<file path="src/rtl/fetch_unit.sv">
// -----------------------------------------------------------------------------
// fetch_unit
//
// Instruction fetch front end. Owns the PC, issues sequential word reads to a
// fixed-latency instruction memory, buffers the returned words in a small skid
// FIFO and offers them to the instruction queue over valid/ready. A redirect
// restarts fetch at a new PC and discards every in-flight and buffered word.
//
// Ports:
//   clk_in              system clock
//   rst_n_in            asynchronous active-low reset
//   imem_req_out        instruction memory read enable
//   imem_addr_out       word-aligned byte address of the read
//   imem_data_in        read data, MEM_LATENCY cycles after the request
//   iq_ready_in         instruction queue can accept
//   iq_valid_out        instruction word offered to the queue
//   iq_instruction_out  offered instruction word (FIFO head)
//   iq_pc_out           PC of the offered instruction word
//   redirect_in         one-cycle flush/restart pulse
//   redirect_pc_in      restart PC, bits [1:0] ignored
//   pc_out              next PC to be requested
// -----------------------------------------------------------------------------
module fetch_unit #(
  parameter logic [31:0] RESET_PC    = 32'h0000_0000,
  parameter int          MEM_LATENCY = 2,
  parameter int          BUF_DEPTH   = 4
) (
  input  logic        clk_in,
  input  logic        rst_n_in,
  output logic        imem_req_out,
  output logic [31:0] imem_addr_out,
  input  logic [31:0] imem_data_in,
  input  logic        iq_ready_in,
  output logic        iq_valid_out,
  output logic [31:0] iq_instruction_out,
  output logic [31:0] iq_pc_out,
  input  logic        redirect_in,
  input  logic [31:0] redirect_pc_in,
  output logic [31:0] pc_out
);

  localparam int CNT_W = $clog2(BUF_DEPTH + 1);
  localparam int IFL_W = $clog2(MEM_LATENCY + 1);
  localparam int SUM_W = ((CNT_W > IFL_W) ? CNT_W : IFL_W) + 1;
  localparam int PTR_W = (BUF_DEPTH > 1) ? $clog2(BUF_DEPTH) : 1;
  localparam logic [PTR_W-1:0] PTR_LAST = PTR_W'(BUF_DEPTH - 1);
  localparam logic [CNT_W-1:0] CNT_FULL = CNT_W'(BUF_DEPTH);

  // ---------------------------------------------------------------------------
  // State
  // ---------------------------------------------------------------------------
  logic             run_reg;       // low until the first edge after reset release
  logic [31:0]      pc_reg;
  logic             epoch_reg;

  // Request tracking pipe, slot 0 is the newest request.
  logic             slot_valid_reg [MEM_LATENCY];
  logic             slot_epoch_reg [MEM_LATENCY];
  logic             slot_stale_reg [MEM_LATENCY];
  logic [31:0]      slot_pc_reg    [MEM_LATENCY];
  logic [IFL_W-1:0] inflight_reg;

  // Skid FIFO
  logic [31:0]      fifo_instr_mem [BUF_DEPTH];
  logic [31:0]      fifo_pc_mem    [BUF_DEPTH];
  logic [PTR_W-1:0] rd_ptr_reg;
  logic [PTR_W-1:0] wr_ptr_reg;
  logic [CNT_W-1:0] count_reg;

  // ---------------------------------------------------------------------------
  // Combinational control
  // ---------------------------------------------------------------------------
  logic [SUM_W-1:0] credit_sum;
  logic             credit_ok;
  logic             exit_valid;
  logic             exit_current;
  logic             push_en;
  logic             pop_en;
  logic             fifo_nonempty;
  logic [31:0]      redirect_pc_aligned;

  // Credits count every outstanding pipe slot (stale ones included) plus every
  // buffered word, so a response always has a FIFO entry waiting for it.
  assign credit_sum   = SUM_W'(inflight_reg) + SUM_W'(count_reg);
  assign credit_ok    = credit_sum < SUM_W'(BUF_DEPTH);
  assign imem_req_out = run_reg && !redirect_in && credit_ok;
  assign imem_addr_out = pc_reg;
  assign pc_out        = pc_reg;

  assign exit_valid = slot_valid_reg[MEM_LATENCY-1];

  // The stale flag makes the epoch compare exact even if the one-bit epoch has
  // toggled back to its old value through several redirects.
  assign exit_current = !slot_stale_reg[MEM_LATENCY-1] &&
                        (slot_epoch_reg[MEM_LATENCY-1] == epoch_reg);
  assign push_en      = exit_valid && exit_current && !redirect_in;

  assign fifo_nonempty      = (count_reg != '0);
  assign iq_valid_out       = fifo_nonempty && !redirect_in;
  assign pop_en             = iq_valid_out && iq_ready_in;
  assign iq_instruction_out = fifo_nonempty ? fifo_instr_mem[rd_ptr_reg] : 32'h0;
  assign iq_pc_out          = fifo_nonempty ? fifo_pc_mem[rd_ptr_reg]    : 32'h0;

  assign redirect_pc_aligned = redirect_pc_in & 32'hFFFF_FFFC;

  // ---------------------------------------------------------------------------
  // PC, epoch and start-up
  // ---------------------------------------------------------------------------
  always_ff @(posedge clk_in or negedge rst_n_in) begin
    if (!rst_n_in) begin
      run_reg   <= 1'b0;
      pc_reg    <= RESET_PC;
      epoch_reg <= 1'b0;
    end else begin
      run_reg <= 1'b1;
      if (redirect_in) begin
        pc_reg    <= redirect_pc_aligned;
        epoch_reg <= ~epoch_reg;
      end else if (imem_req_out) begin
        pc_reg <= pc_reg + 32'd4;
      end
    end
  end

  // ---------------------------------------------------------------------------
  // Request tracking pipe
  // ---------------------------------------------------------------------------
  always_ff @(posedge clk_in or negedge rst_n_in) begin
    if (!rst_n_in) begin
      for (int i = 0; i < MEM_LATENCY; i++) begin
        slot_valid_reg[i] <= 1'b0;
        slot_epoch_reg[i] <= 1'b0;
        slot_stale_reg[i] <= 1'b0;
        slot_pc_reg[i]    <= 32'h0;
      end
    end else begin
      // No request is issued in a redirect cycle, so the new slot is never stale.
      slot_valid_reg[0] <= imem_req_out;
      slot_epoch_reg[0] <= epoch_reg;
      slot_stale_reg[0] <= 1'b0;
      slot_pc_reg[0]    <= pc_reg;
      for (int i = 1; i < MEM_LATENCY; i++) begin
        slot_valid_reg[i] <= slot_valid_reg[i-1];
        slot_epoch_reg[i] <= slot_epoch_reg[i-1];
        slot_stale_reg[i] <= slot_stale_reg[i-1] | redirect_in;
        slot_pc_reg[i]    <= slot_pc_reg[i-1];
      end
    end
  end

  // Stale slots keep their credit until they leave the pipe.
  always_ff @(posedge clk_in or negedge rst_n_in) begin
    if (!rst_n_in) begin
      inflight_reg <= '0;
    end else begin
      inflight_reg <= inflight_reg + IFL_W'(imem_req_out) - IFL_W'(exit_valid);
    end
  end

  // ---------------------------------------------------------------------------
  // Skid FIFO
  // ---------------------------------------------------------------------------
  always_ff @(posedge clk_in) begin
    if (push_en) begin
      fifo_instr_mem[wr_ptr_reg] <= imem_data_in;
      fifo_pc_mem[wr_ptr_reg]    <= slot_pc_reg[MEM_LATENCY-1];
    end
  end

  always_ff @(posedge clk_in or negedge rst_n_in) begin
    if (!rst_n_in) begin
      rd_ptr_reg <= '0;
      wr_ptr_reg <= '0;
      count_reg  <= '0;
    end else if (redirect_in) begin
      rd_ptr_reg <= '0;
      wr_ptr_reg <= '0;
      count_reg  <= '0;
    end else begin
      if (push_en) begin
        wr_ptr_reg <= (wr_ptr_reg == PTR_LAST) ? '0 : wr_ptr_reg + 1'b1;
      end
      if (pop_en) begin
        rd_ptr_reg <= (rd_ptr_reg == PTR_LAST) ? '0 : rd_ptr_reg + 1'b1;
      end
      count_reg <= count_reg + CNT_W'(push_en) - CNT_W'(pop_en);
    end
  end

  // The credit rule must never allow a push into a full FIFO.
  assert property (@(posedge clk_in) disable iff (!rst_n_in)
                   !(push_en && !pop_en && (count_reg == CNT_FULL)));

endmodule

</file>
<file path="config.mk">
export PLATFORM = ihp-sg13g2
export DESIGN_NAME = fetch_unit
export DESIGN_NICKNAME = d
export VERILOG_FILES = /design/src/rtl/fetch_unit.sv
export SDC_FILE = /design/constraint.sdc
export NUM_CORES = 1
export LEC_CHECK = 0
export BUFFER_PORTS_ARGS = -buffer_cell sg13g2_buf_2
export CORE_UTILIZATION = 59
export CTS_BUF_LIST = sg13g2_buf_4 sg13g2_buf_8
export CTS_CLUSTER_SIZE = 8
export DETAILED_ROUTE_END_ITERATION = 10
export PLACE_DENSITY = 0.9
export SYNTH_ARGS = -nofsm -noshare
export SYNTH_HDL_FRONTEND = slang
export SYNTH_SLANG_ARGS = --single-unit
</file>
<file path="constraint.sdc">
create_clock -name clk_in -period 1.5 [get_ports clk_in]
set_input_delay 0.075 -clock clk_in [delete_from_list [all_inputs] [get_ports clk_in]]
set_output_delay 0.075 -clock clk_in [all_outputs]
set_load 0.02 [all_outputs]
</file>
; ---- Word-level counts from Yosys, hierarchy flattened
; Memories as Yosys holds them, arrays and structs flattened.
; Index checks and enable logic that the tools add are counted.
[totals]
memories = 2
ramBits = 256
romBits = 0
in_bits = 68
wordCells = 55
out_inout_bits = 130
regBits = 112
latch_bits = 0
[mem_list]
columns = memory, depth, width, rd, rd_clocked_by_memory_dff, write_ports, line_no
row1 = fifo_instr_mem, 4, 32, 1, 0, 1, 64  ; logic [31:0] fifo_instr_mem [BUF_DEPTH];
row2 = fifo_pc_mem, 4, 32, 1, 0, 1, 65  ; logic [31:0] fifo_pc_mem [BUF_DEPTH];
[op_classes]
muxes = 13
multipliers = 0
div = 0
eq_ne = 3
addsub = 8
n_lt_le_gt_ge = 1
reduce_logical = 13
bitwise_logic = 1
shift = 0
[op_table]
columns = op, count
row1 = 32-bit 2-to-1 mux, 4
row2 = 32-bit by 3-bit adder with 32-bit output (second input constant), 1
row3 = 2-bit 2-to-1 mux, 6
row4 = 1-bit logical AND, 7
row5 = 2-bit nonzero test, 3
row6 = 2-bit by 1-bit adder with 2-bit output (second input constant), 2
row7 = 2-bit by 3-bit adder with 4-bit output, 1
row8 = 2-bit == test (second input constant), 2
row9 = 4-bit by 3-bit less-than comparator with 1-bit output (second input constant), 1
row10 = 3-bit by 1-bit adder with 3-bit output, 1
row11 = 3-bit 2-to-1 mux, 1
row12 = 3-bit nonzero test, 1
row13 = 3-bit by 1-bit subtractor with 3-bit output, 1
row14 = 2-bit by 1-bit adder with 2-bit output, 1
row15 = 1-bit logical NOT, 2
row16 = 1-bit 2-to-1 mux, 2
row17 = 2-bit by 1-bit subtractor with 2-bit output, 1
row18 = 1-bit == test, 1
row19 = 1-bit inverter, 1

; ---- Longest topological paths before layout
; Gate-level depths: netlist of the first run.
[logic_depth]
word_depth = 7
mapped_depth = 8
ltp_nobuf = 5

; ---- Worst setup path after synthesis of the first run
; Ideal clock, no wire load.
[synth_timing]
kind = reg2reg
start = register pc_reg[4], in the netlist imem_addr_out[4]
end = register pc_reg[29], in the netlist imem_addr_out[29]
slack_ns = 0.229
n_path_buf = 2
period_less_slack_ns = 1.271
t_arrival_ns = 1.147
setup_time_ns = 0.123
path_stages_with_launch = 8
t_required_ns = 1.377
path_cell_list = dfrbpq_1 -> nand3_1 -> or4_1 -> buf_8 -> buf_16 -> nor4_2 -> xnor2_1 -> o21ai_1
[synth_via]
elab_chain_len = 3
[synth_rtl]
columns = element, line_no
row1 = from (decl), 53  ; logic [31:0] pc_reg;
row2 = from (signal assigned), 117  ; pc_reg <= redirect_pc_aligned;
row3 = from (signal assigned), 120  ; pc_reg <= pc_reg + 32'd4;
row4 = 32-bit by 3-bit adder with 32-bit output, 120
row5 = 32-bit 2-to-1 mux, 119  ; end else if (imem_req_out) begin
row6 = 32-bit 2-to-1 mux, 116  ; if (redirect_in) begin
; No other way between the ends. The select of a mux whose other input is x is not followed.
; A chain may end at the register's enable or synchronous reset.

; ---- Worst setup path after layout of the first run
[layout_timing]
start = register epoch_reg
end = memory fifo_instr_mem[2][7]
[layout_via]
elab_chain_len = 6
[layout_rtl]
columns = element, line_no
row1 = from (decl), 54  ; logic epoch_reg;
row2 = from (signal assigned), 118  ; epoch_reg <= ~epoch_reg;
row3 = 1-bit == test, 95  ; (slot_epoch_reg[MEM_LATENCY-1] == epoch_reg);
row4 = 1-bit logical AND, 94  ; assign exit_current = !slot_stale_reg[MEM_LATENCY-1] &&
row5 = 1-bit logical AND (2 in series), 96  ; assign push_en = exit_valid && exit_current && !redirect_in;
row6 = 1-bit 2-to-1 mux, 164  ; if (push_en) begin
row7 = 1-bit 2-to-1 mux (not written as such), 165  ; fifo_instr_mem[wr_ptr_reg] <= imem_data_in;
row8 = to (decl), 64
; No other way between the ends.

==> results of run 1 <==
==> layout make-up <==
type,instances,area share [%]
Clock buffer,57,3.91
Clock inverter,1,0.0528
Timing Repair Buffer,406,12.0
Tie cell,255,5.39
Multi-Input combinational cell,568,27.9
Inverter,11,0.174
Sequential cell,354,50.5
==> Yosys cell counts <==
library cell       n  share of area (%)
sg13g2_a21o_1      2              0.091
sg13g2_a21oi_1     3              0.097
sg13g2_a21oi_2     1              0.052
sg13g2_and2_1      5               0.16
sg13g2_and4_1      3               0.16
sg13g2_buf_1      57                1.5
sg13g2_buf_16      1               0.16
sg13g2_buf_2      17               0.55
sg13g2_buf_4      28                1.5
sg13g2_buf_8       1              0.084
sg13g2_dfrbpq_1  354                 62
sg13g2_inv_1      11               0.21
sg13g2_mux2_1    251                 16
sg13g2_mux4_1     62                8.4
sg13g2_nand2_1    37               0.96
sg13g2_nand2_2     1              0.039
sg13g2_nand2b_1    6               0.19
sg13g2_nand3_1    11               0.36
sg13g2_nand3b_1    3               0.14
sg13g2_nand4_1     7               0.27
sg13g2_nor2_1     11               0.28
sg13g2_nor2b_1    64                2.1
sg13g2_nor3_1      8               0.26
sg13g2_nor3_2      2               0.12
sg13g2_nor4_1     12               0.47
sg13g2_nor4_2      7               0.54
sg13g2_o21ai_1    29               0.94
sg13g2_or4_1       3               0.16
sg13g2_tiehi       1              0.026
sg13g2_tielo       1              0.026
sg13g2_xnor2_1    28                1.5
sg13g2_xor2_1     12               0.62
==> power by group through the flow <==
stage | Sequential [W] | Clock, W | Combinational, W
4_1_cts | 0.0154 | 0.00514 | 0.00405
3_5_place_dp | 0.0155 | 0 | 0.00391
3_3_place_gp | 0.0154 | 0 | 0.00384
6_report | 0.0154 | 0.00510 | 0.00409
2_1_floorplan | 0.0154 | 0 | 0.00291
5_1_grt | 0.0155 | 0.00550 | 0.00435
==> worst reg2reg max path: stages (launching register included) <==
cell             delay, ns
sg13g2_dfrbpq_1       0.21
sg13g2_xnor2_1        0.10
sg13g2_nand3b_1       0.17
sg13g2_buf_1          0.13
sg13g2_nor4_2         0.14
sg13g2_buf_2          0.17
sg13g2_buf_1          0.19
sg13g2_mux2_1         0.20
==> layer usage <==
layer,vias to the layer above,GRT usage [%],share of wire (%)
Metal1,5010,-,-
Metal2,4505,28.3,59
Metal3,205,14.0,38
Metal4,0,0.230,2.7
Metal5,-,0,0
==> how the worst min path moves through the flow <==
stage                     from                end  slack (ns)  cells past startpoint
2_1_floorplan      redirect_in  slot_stale_reg[0]        0.11                      0
3_3_place_gp   slot_pc_reg[42]    slot_pc_reg[10]        0.18                      0
3_5_place_dp   slot_pc_reg[42]    slot_pc_reg[10]        0.18                      0
4_1_cts               rst_n_in    slot_pc_reg[19]       0.005                      1
5_1_grt            redirect_in  slot_stale_reg[0]        0.04                      2
6_report           redirect_in  slot_stale_reg[0]        0.06                      2
==> timing repair <==
item / CTS / global route
setup endpoints to repair: 63 / 136
setup buffers: 0 / 8
endpoints found under the hold margin: 154 / 1
gates resized for setup: 7 / 13
cloned: 0 / 0
pin swaps: 0 / 3
hold buffers: 62 / 1
==> cell families (layout without fill, tap and decap cells) <==
logic type             after synthesis  in the layout  share of synthesized area (%)
buffers and inverters              115            475                           3.94
AO/OA/AOI/OAI                       35             35                           1.18
XOR/XNOR                            40             40                           2.07
flip-flops                         354            354                           61.9
other                                2            255                         0.0518
AND/OR/NAND/NOR                    180            180                           6.17
multiplexers                       313            313                           24.7
==> stage by stage <==
stage	area [um^2]	power, W	utilization, %	setup TNS, ns	cells
final	34400	0.0246	73.3	0	1652
after global routing	34400	0.0254	73.3	-0.218	1652
after CTS	34200	0.0246	73.0	0	1643
after detailed placement	31800	0.0194	67.9	0	1523
after global placement	31800	0.0193	67.9	0	1523
after floorplan	29900	0.0183	-	0	1292
==> impl_metrics.json, run 1 <==
{
  "finalWeightedCongestion": 0.532,
  "holdWs_ns": 0.0639,
  "hpwlAfterDp_um": 36600,
  "grt_pass1_wl_um": 77200,
  "worst_hold_path_type": "input pin to flip-flop",
  "globalRouteTotalUtil_pct": 10.2,
  "clock.fmax_mhz": 696,
  "clk-insertion-delay-late_ns": 0.29,
  "p_int_w": 0.0202,
  "cts.clk_slew.worst_paths_ns": 0.03,
  "sequential_cell_area_um2": 17300,
  "setup_viol": 0,
  "n_tap_cell": 0,
  "worst_path_largest_cell_delay_ns": 0.21,
  "crit_path_start_kind": "flip-flop",
  "cts.path.max_buffers": 3,
  "setup_slack_ns": 0.0622,
  "num_vias": 9720,
  "antenna_found_initial": 0,
  "vias_per_cell": 5.88,
  "worst-path-max-fanout": 7,
  "drt_first_pass_iters": 5,
  "flip_flop_count_of_the_largest_register_all_copies_and_words_added": 128,
  "swShare_pct": 17.9,
  "final_common_cell": "sg13g2_dfrbpq_1",
  "metal3WireLength_um": 19300,
  "final.fill_count": 1762,
  "rrSetupSlack_ns": 0.06,
  "dieArea_um2": 64000,
  "final_antenna_net_count": 0,
  "detail_route.wirelength.metal2_um": 29700,
  "ys_seq_elements": 354,
  "fanout_violations": 0,
  "post_synth_num_cell_types": 32,
  "vias_in_the_first_global_route": 10300,
  "num_antenna_cells": 0,
  "timing.rr.start": "epoch_reg",
  "wl_per_cell_um": 30.5,
  "postSynthAreaPerCell_um2": 27.0,
  "overflow": 0,
  "die_height_um": 253,
  "worst-path-buf-inv": 3,
  "seq_power_share_pct": 62.7,
  "drt_drc_violations_left": 0,
  "pin_count": 198,
  "initial_core_util_pct": 59.8,
  "power.leakage_nw": 1060,
  "netlist_area_um2": 28000,
  "synth_seq_area_share_pct": 61.9,
  "timing.critical_path.to_type": "flip-flop",
  "crit_chain": "xnor2_1, nand3b_1, buf_1, nor4_2, buf_2, buf_1, mux2_1",
  "synthCells": 1039,
  "endpoint": "fifo_instr_mem[2][7]",
  "rsz_0062_raised_after_global_routing": "true",
  "slowest_stage": "sg13g2_dfrbpq_1",
  "outcome": "finished clean",
  "layout-drive-gt1-share_pct": 19.8,
  "commonest_non_fill_non_tap_cells_in_the_layout": "sg13g2_dfrbpq_1 (351), sg13g2_mux2_1 (251), sg13g2_tiehi (249), sg13g2_buf_2 (228), sg13g2_buf_1 (93)",
  "crit_top_cell": "sg13g2_buf_1",
  "clock_sink_count": 354,
  "crit_path_start": "epoch_reg",
  "die_width_um": 253,
  "placementRows": 57,
  "clock_tree_from_tritoncts": "done",
  "skew_ns": 0.00828,
  "share_comb_of_total_power_pct": 16.6,
  "p_switching_w": 0.00441,
  "final_net_count": 1718,
  "layout_worst_path_cycle_share_pct": 95.9,
  "core-area_um2": 46800,
  "reg2reg_to": "fifo_instr_mem[2][7]",
  "drt_first_iter_violations": 563,
  "worst_slew_margin_rel_pct": 89.8,
  "number_of_buffers_added_on_ports": 189,
  "syn2layout_area_growth_pct": 22.6,
  "cts_h_tree_depth": 3,
  "metal4RoutedLength_um": 1360,
  "preCtsSetupSlack_ns": 0.0153,
  "maximum_number_of_pins_on_one_net_before_global_route_repair": 9,
  "cts_root_buffer": "sg13g2_buf_8",
  "pwr-share-clk_pct": 20.7,
  "synth-warning-count": 1,
  "crit_family": "buffers and inverters",
  "cts_made_buffers": 54,
  "multiInputGateArea_um2": 9600,
  "timing_worst_setup_path_type": "flip-flop to flip-flop",
  "cap_viol_max_count": 0,
  "tightest_slew_ns": 0.255,
  "hold_viol_final": 0,
  "totalWireLength_um": 50400,
  "crit_cells": 7,
  "timing_max_transition_violations_final": 0,
  "final.min_clock_period_ns": 1.44,
  "worstPathArrival_ns": 1.61,
  "worst_ir_drop_vdd_uv": 7100,
  "worst_ep_required_time_ns": 1.67,
  "timing.reg2reg.worst_path_depth": 7,
  "cellPowerDensity_nw_per_um2": 716
}
Note: power is estimated with default switching activity, not from simulation.
==> inputs of run 2 (changes only) <==
- ABC_AREA: not set -> 1
- CORE_MARGIN: not set -> 18
==> run 2 against run 1 <==
Net effect:
- the run now ends with negative setup slack unresolved
- synthesized cell count grew 64%
- via count rose by 45%
- wire length increased by 24%
- clock skew rose by 0.0042 ns
- die area rose by 2.2%
- register-to-register slack got worse by 1.1 ns
- critical path type unchanged
- largest cell class unchanged
==> impl_metrics.json, run 2 <==
{
  "clock_sink_count": 354,
  "hpwlAfterDp_um": 42600,
  "n_tap_cell": 0,
  "fanout_violations": 0,
  "rrSetupSlack_ns": -1.0,
  "final_net_count": 2471,
  "rsz_0062_raised_after_global_routing": "true",
  "metal4RoutedLength_um": 4260,
  "syn2layout_area_growth_pct": 26.1,
  "worst_hold_path_type": "input pin to flip-flop",
  "post-synth-top-area-cell": "sg13g2_dfrbpq_1",
  "final.fill_count": 1805,
  "timing.hold.worst_path_depth": 3,
  "synth_seq_area_share_pct": 60.9,
  "cts.path.max_buffers": 3,
  "timing_worst_setup_path_type": "flip-flop to flip-flop",
  "post_synth_num_cell_types": 24,
  "die_width_um": 256,
  "cap_viol_max_count": 0,
  "number_of_buffers_added_on_ports": 189,
  "maximum_number_of_pins_on_one_net_before_global_route_repair": 9,
  "outcome": "finished with violations",
  "setup_viol": 17,
  "cellPowerDensity_nw_per_um2": 778,
  "synth_compound_area_share_pct": 16.3,
  "skew_ns": 0.0125,
  "synth_top_area_share_pct": 60.9,
  "worstPathArrival_ns": 2.67,
  "vias_in_the_first_global_route": 13800,
  "num_antenna_cells": 0,
  "timing_max_transition_violations_final": 0,
  "worst_ep_required_time_ns": 1.67,
  "timing.hold.worst.start": "redirect_pc_in[21]",
  "synthCells": 1702,
  "overflow": 0,
  "setup_slack_ns": -0.999,
  "synthMostInstantiatedCell": "sg13g2_dfrbpq_1",
  "vias_per_cell": 5.88,
  "timing.rr.start": "imem_addr_out[2]",
  "totalWireLength_um": 62500,
  "violations": "negative setup slack",
  "antenna_found_initial": 0,
  "post_synth_main_area_contributors": "sg13g2_dfrbpq_1 (61%), sg13g2_o21ai_1 (11%), sg13g2_nand2_1 (7.0%)",
  "clock_tree_from_tritoncts": "done",
  "placed_area_um2": 33000,
  "final_antenna_net_count": 0,
  "placementRows": 57,
  "worst-path-max-fanout": 3,
  "core-area_um2": 47300,
  "cts_h_tree_depth": 3,
  "synth_comb_area_leader": "compound AO/OA/AOI/OAI gates",
  "postSynthAreaPerCell_um2": 16.7,
  "clk-insertion-delay-late_ns": 0.29,
  "holdPathEnd": "imem_addr_out[21]",
  "finalWeightedCongestion": 0.592,
  "layout_worst_path_cycle_share_pct": 167,
  "cts_root_buffer": "sg13g2_buf_8",
  "final.min_clock_period_ns": 2.50,
  "cts.clk_slew.worst_paths_ns": 0.04,
  "crit_path_start_kind": "flip-flop",
  "yosys_most_used_dff": "sg13g2_dfrbpq_1",
  "reg2reg_to": "imem_addr_out[31]",
  "ys_seq_elements": 354,
  "dieArea_um2": 65400,
  "power.leakage_nw": 991,
  "synth_xor_area_share_pct": 1.22,
  "postLayoutCellArea_um2": 35900,
  "die_height_um": 256,
  "clock.fmax_mhz": 400,
  "hold_viol_final": 0,
  "pin_count": 198,
  "tightest_slew_ns": 0.287,
  "timing.critical_path.to_type": "flip-flop",
  "yosys.area_share.simple_pct": 14.7,
  "drt_first_pass_iters": 5,
  "num_vias": 14100,
  "wl_per_cell_um": 26.0,
  "commonest_non_fill_non_tap_cells_in_the_layout": "sg13g2_dfrbpq_1 (347), sg13g2_o21ai_1 (344), sg13g2_nand2_1 (267), sg13g2_tiehi (249), sg13g2_buf_2 (247)",
  "cts_made_buffers": 54,
  "flip_flop_count_of_the_largest_register_all_copies_and_words_added": 128,
  "layout-drive-gt1-share_pct": 15.8,
  "initial_core_util_pct": 60.2,
  "timing.reg2reg.worst_path_depth": 19,
  "synth-warning-count": 1,
  "detail_route.wirelength.metal2_um": 33400,
  "worst_slew_margin_rel_pct": 88.5,
  "drt_drc_violations_left": 0,
  "globalRouteTotalUtil_pct": 12.1,
  "worst_ir_drop_vdd_uv": 24700,
  "drt_first_iter_violations": 1139,
  "metal3WireLength_um": 24800,
  "grt_pass1_wl_um": 95100,
  "synth.cells.most_frequent": "sg13g2_dfrbpq_1 (354), sg13g2_o21ai_1 (344), sg13g2_nand2_1 (274)",
  "netlist_area_um2": 28500,
  "final_common_cell": "sg13g2_dfrbpq_1",
  "synth.mux.area_fraction_pct": 0,
  "preCtsSetupSlack_ns": -0.756
}
[run 2: timing repair]
item                                   CTS  global route
endpoints found under the hold margin   69             0
setup buffers                           71            27
resized for setup                       36            69
hold buffers                            56             0
pin swaps                                8            19
setup endpoints to repair               85           187
[run 2: report_power, final]
group          internal [W]  switching [W]  total, W
Sequential           0.0150       0.000638    0.0157
Clock               0.00281        0.00229   0.00511
Combinational       0.00278        0.00439   0.00718
Total                0.0206        0.00733    0.0279
[run 2: cells by family after synthesis]
group	after synthesis
other	2
AO/OA/AOI/OAI	505
buffers and inverters	303
AND/OR/NAND/NOR	514
XOR/XNOR	24
flip-flops	354
[run 2: layout make-up]
class | instances | area, um^2 | share of cell area, %
clock buffer | 57 | 1340 | 3.74
sequential | 354 | 17400 | 48.3
tie | 255 | 1850 | 5.15
clock inverter | 1 | 18.1 | 0.0505
multi-input combinational | 1043 | 9270 | 25.8
timing repair buffer | 543 | 5230 | 14.6
inverter | 152 | 836 | 2.33
[run 2: worst max path at each step]
stage / startpoint / endpoint / slack (ns) / cells after the start
finish: imem_addr_out[2] / imem_addr_out[31] / -1.0 / 19
floorplan: imem_addr_out[3] / imem_addr_out[31] / -0.96 / 16
global route: imem_addr_out[2] / imem_addr_out[31] / -1.11 / 19
global placement: imem_addr_out[4] / imem_addr_out[31] / -0.56 / 16
detailed placement: imem_addr_out[4] / imem_addr_out[29] / -0.76 / 15
CTS: imem_addr_out[2] / imem_addr_out[31] / -0.63 / 18
[run 2: worst max-delay path, cell delays in order, from the launching register on]
cell             delay (ns)
sg13g2_dfrbpq_2        0.19
sg13g2_nand2_2         0.06
sg13g2_nor3_2          0.11
sg13g2_nand4_1         0.11
sg13g2_buf_2           0.11
sg13g2_nor3_2          0.11
sg13g2_nand4_1         0.14
sg13g2_buf_4           0.12
sg13g2_nor3_2          0.10
sg13g2_nand4_1         0.14
sg13g2_buf_2           0.13
sg13g2_nor3_2          0.10
sg13g2_nand4_1         0.17
sg13g2_nor3_2          0.14
sg13g2_nand3_1         0.17
sg13g2_nor3_2          0.16
sg13g2_nand2_2         0.10
sg13g2_nand2_2         0.04
sg13g2_nand3_1         0.10
sg13g2_nand2_1         0.07
[run 2: routing by layer]
layer | vias up | share of wire (%) | global-route usage, %
Metal1 | 6997 | - | -
Metal3 | 636 | 40 | 16.7
Metal4 | 5 | 6.8 | 0.735
Metal2 | 6498 | 53 | 32.8
Metal5 | - | 0.029 | 0
[run 2: metrics by stage]
step / power (W) / std cells / hold slack [ns] / utilization [%] / setup TNS (ns)
6_report: 0.0279 / 2405 / 0.0337 / 76.0 / -9.59
5_1_grt: 0.0291 / 2405 / 0.00327 / 76.0 / -15.28
4_1_cts: 0.0275 / 2418 / 0.00488 / 75.6 / -7.91
3_5_place_dp: 0.0222 / 2254 / 0.184 / 69.8 / -6.60
3_3_place_gp: 0.0219 / 2253 / 0.184 / 69.8 / -4.30
2_1_floorplan: 0.0196 / 1955 / 0.107 / - / -8.12
==> inputs of run 3 (changes only) <==
- RECOVER_POWER: not set -> 50
==> run 3 against run 2 <==
Net effect:
- largest power group unchanged
- the run still ends with negative setup slack unresolved
- final cell count unchanged
- clock skew barely moved
- worst hold slack about the same
- highest routed layer unchanged
- sequential share of layout area is essentially flat
- design area about the same
==> impl_metrics.json, run 3 (synthesis gave the netlist of run 2 again) <==
{
  "clock.fmax_mhz": 397,
  "setup-tns-final_ns": -9.81,
  "worst_ep_required_time_ns": 1.67,
  "crit_path_start": "imem_addr_out[2]",
  "layout-drive-gt1-share_pct": 15.7,
  "worst-path-max-fanout": 3,
  "finalWeightedCongestion": 0.592,
  "final_common_cell": "sg13g2_dfrbpq_1",
  "placementRows": 57,
  "final_antenna_net_count": 0,
  "fanout_violations": 0,
  "n_tap_cell": 0,
  "clock_sink_count": 354,
  "crit_chain": "nand2_2, nor3_2, nand4_1, buf_2, nor3_2, nand4_1, buf_4, nor3_2, nand4_1, buf_2, nor3_2, nand4_1, nor3_2, nand3_1, nor3_2, nand2_2, nand2_2, nand3_1, nand2_1",
  "setup_viol": 18,
  "num_antenna_cells": 0,
  "timing_max_transition_violations_final": 0,
  "tightest_slew_ns": 0.279,
  "initial_core_util_pct": 60.2,
  "crit_path_start_kind": "flip-flop",
  "violations": "negative setup slack",
  "core-area_um2": 47300,
  "skew_ns": 0.0122,
  "cellPowerDensity_nw_per_um2": 778,
  "outcome": "finished with violations",
  "cts.clk_slew.worst_paths_ns": 0.04,
  "worstPathArrival_ns": 2.69,
  "holdWs_ns": 0.0338,
  "vias_per_cell": 5.86,
  "post-route-util_pct": 76.0,
  "wl_per_cell_um": 26.0,
  "timing.rr.start": "imem_addr_out[2]",
  "dieArea_um2": 65400,
  "drt_drc_violations_left": 0,
  "hold_viol_final": 0,
  "sequential_cell_area_um2": 17400,
  "slowest_stage": "sg13g2_dfrbpq_2",
  "die_width_um": 256,
  "grt_pass1_wl_um": 95100,
  "antenna_found_initial": 0,
  "cts.path.max_buffers": 3,
  "die_height_um": 256,
  "worst_path_largest_cell_delay_ns": 0.19,
  "cts_h_tree_depth": 3,
  "cts_root_buffer": "sg13g2_buf_8",
  "timing_worst_setup_path_type": "flip-flop to flip-flop",
  "cts_made_buffers": 54,
  "clk-insertion-delay-late_ns": 0.29,
  "drt_first_iter_violations": 1081,
  "flip_flop_count_of_the_largest_register_all_copies_and_words_added": 128,
  "cap_viol_max_count": 0,
  "timing.critical_path.to_type": "flip-flop",
  "setup_slack_ns": -1.02,
  "layout_worst_path_cycle_share_pct": 168,
  "pnr_total_power_w": 0.0279,
  "worst_ir_drop_vdd_uv": 24700,
  "totalWireLength_um": 62400,
  "worst_slew_margin_rel_pct": 88.9,
  "drt_first_pass_iters": 5,
  "globalRouteTotalUtil_pct": 12.1,
  "worst_hold_path_type": "input pin to flip-flop",
  "crit_top_cell": "sg13g2_nor3_2",
  "power.leakage_nw": 991,
  "preCtsSetupSlack_ns": -0.756,
  "overflow": 0,
  "multiInputGateArea_um2": 9270,
  "final.min_clock_period_ns": 2.52,
  "final_net_count": 2471,
  "vias_in_the_first_global_route": 13800,
  "hpwlAfterDp_um": 42600,
  "syn2layout_area_growth_pct": 26.1,
  "timing.hold.worst.start": "redirect_pc_in[21]",
  "rsz_0062_raised_after_global_routing": "true",
  "final.fill_count": 1807,
  "commonest_non_fill_non_tap_cells_in_the_layout": "sg13g2_dfrbpq_1 (347), sg13g2_o21ai_1 (344), sg13g2_nand2_1 (267), sg13g2_tiehi (249), sg13g2_buf_2 (245)",
  "number_of_buffers_added_on_ports": 189,
  "clock_tree_from_tritoncts": "done",
  "maximum_number_of_pins_on_one_net_before_global_route_repair": 9,
  "num_vias": 14100,
  "pin_count": 198
}
==> run 3: cell count changes in the layout (fill, tap and decap cells not counted) <==
cell	delta
sg13g2_buf_1	+2
sg13g2_buf_2	-2
==> run 3: cell type report <==
cell class,count,area share [%]
clock buffer,57,3.74
clock inverter,1,0.0505
inverter,152,2.33
multi-input combinational,1043,25.8
sequential,354,48.3
tie,255,5.15
timing repair buffer,543,14.5
==> run 3: worst paths after layout <==
path | cells past startpoint | slack [ns] | endpoint
min in group asynchronous | 2 | 0.23 | slot_pc_reg[21]
worst max register to register | 19 | -1.02 | imem_addr_out[31]
max in group asynchronous | 3 | 0.90 | imem_addr_out[30]
worst min register to register | 0 | 0.19 | slot_pc_reg[19]
worst max-delay path | 19 | -1.02 | imem_addr_out[31]
worst min-delay path | 3 | 0.03 | imem_addr_out[21]
==> run 3: what timing repair did <==
action,in CTS,in global routing
hold buffers,56,0
setup buffers,71,27
endpoints found under the hold margin,69,0
resized for setup,36,69
endpoints found under the setup margin,85,187
cloned,0,0
pin swaps,8,19
==> run 3: power breakdown <==
| part | switching, W | internal [W] | total [W] |
|---|---|---|---|
| Clock | 0.00229 | 0.00281 | 0.00510 |
| Combinational | 0.00440 | 0.00278 | 0.00718 |
| Sequential | 0.000638 | 0.0150 | 0.0157 |
| Total | 0.00733 | 0.0206 | 0.0279 |
==> run 3: per-layer routing <==
| layer | routed length [um] | track usage (%) | share of wire [%] |
|---|---|---|---|
| Metal2 | 33400 | 32.8 | 54 |
| Metal3 | 24700 | 16.7 | 40 |
| Metal4 | 4230 | 0.735 | 6.8 |
| Metal5 | 24 | 0 | 0.038 |
==> run 3: critical path, delay by kind of cell, from the launching register on <==
kind	cells	cell delay (ns)
buffers and inverters	3	0.37
flip-flops	1	0.19
AND/OR/NAND/NOR	16	1.84
==> run 3: stage by stage <==
step	instance area, um^2	std cells
2_1_floorplan	30300	1955
3_3_place_gp	33000	2253
3_5_place_dp	33000	2254
4_1_cts	35700	2418
5_1_grt	35900	2405
6_report	35900	2405
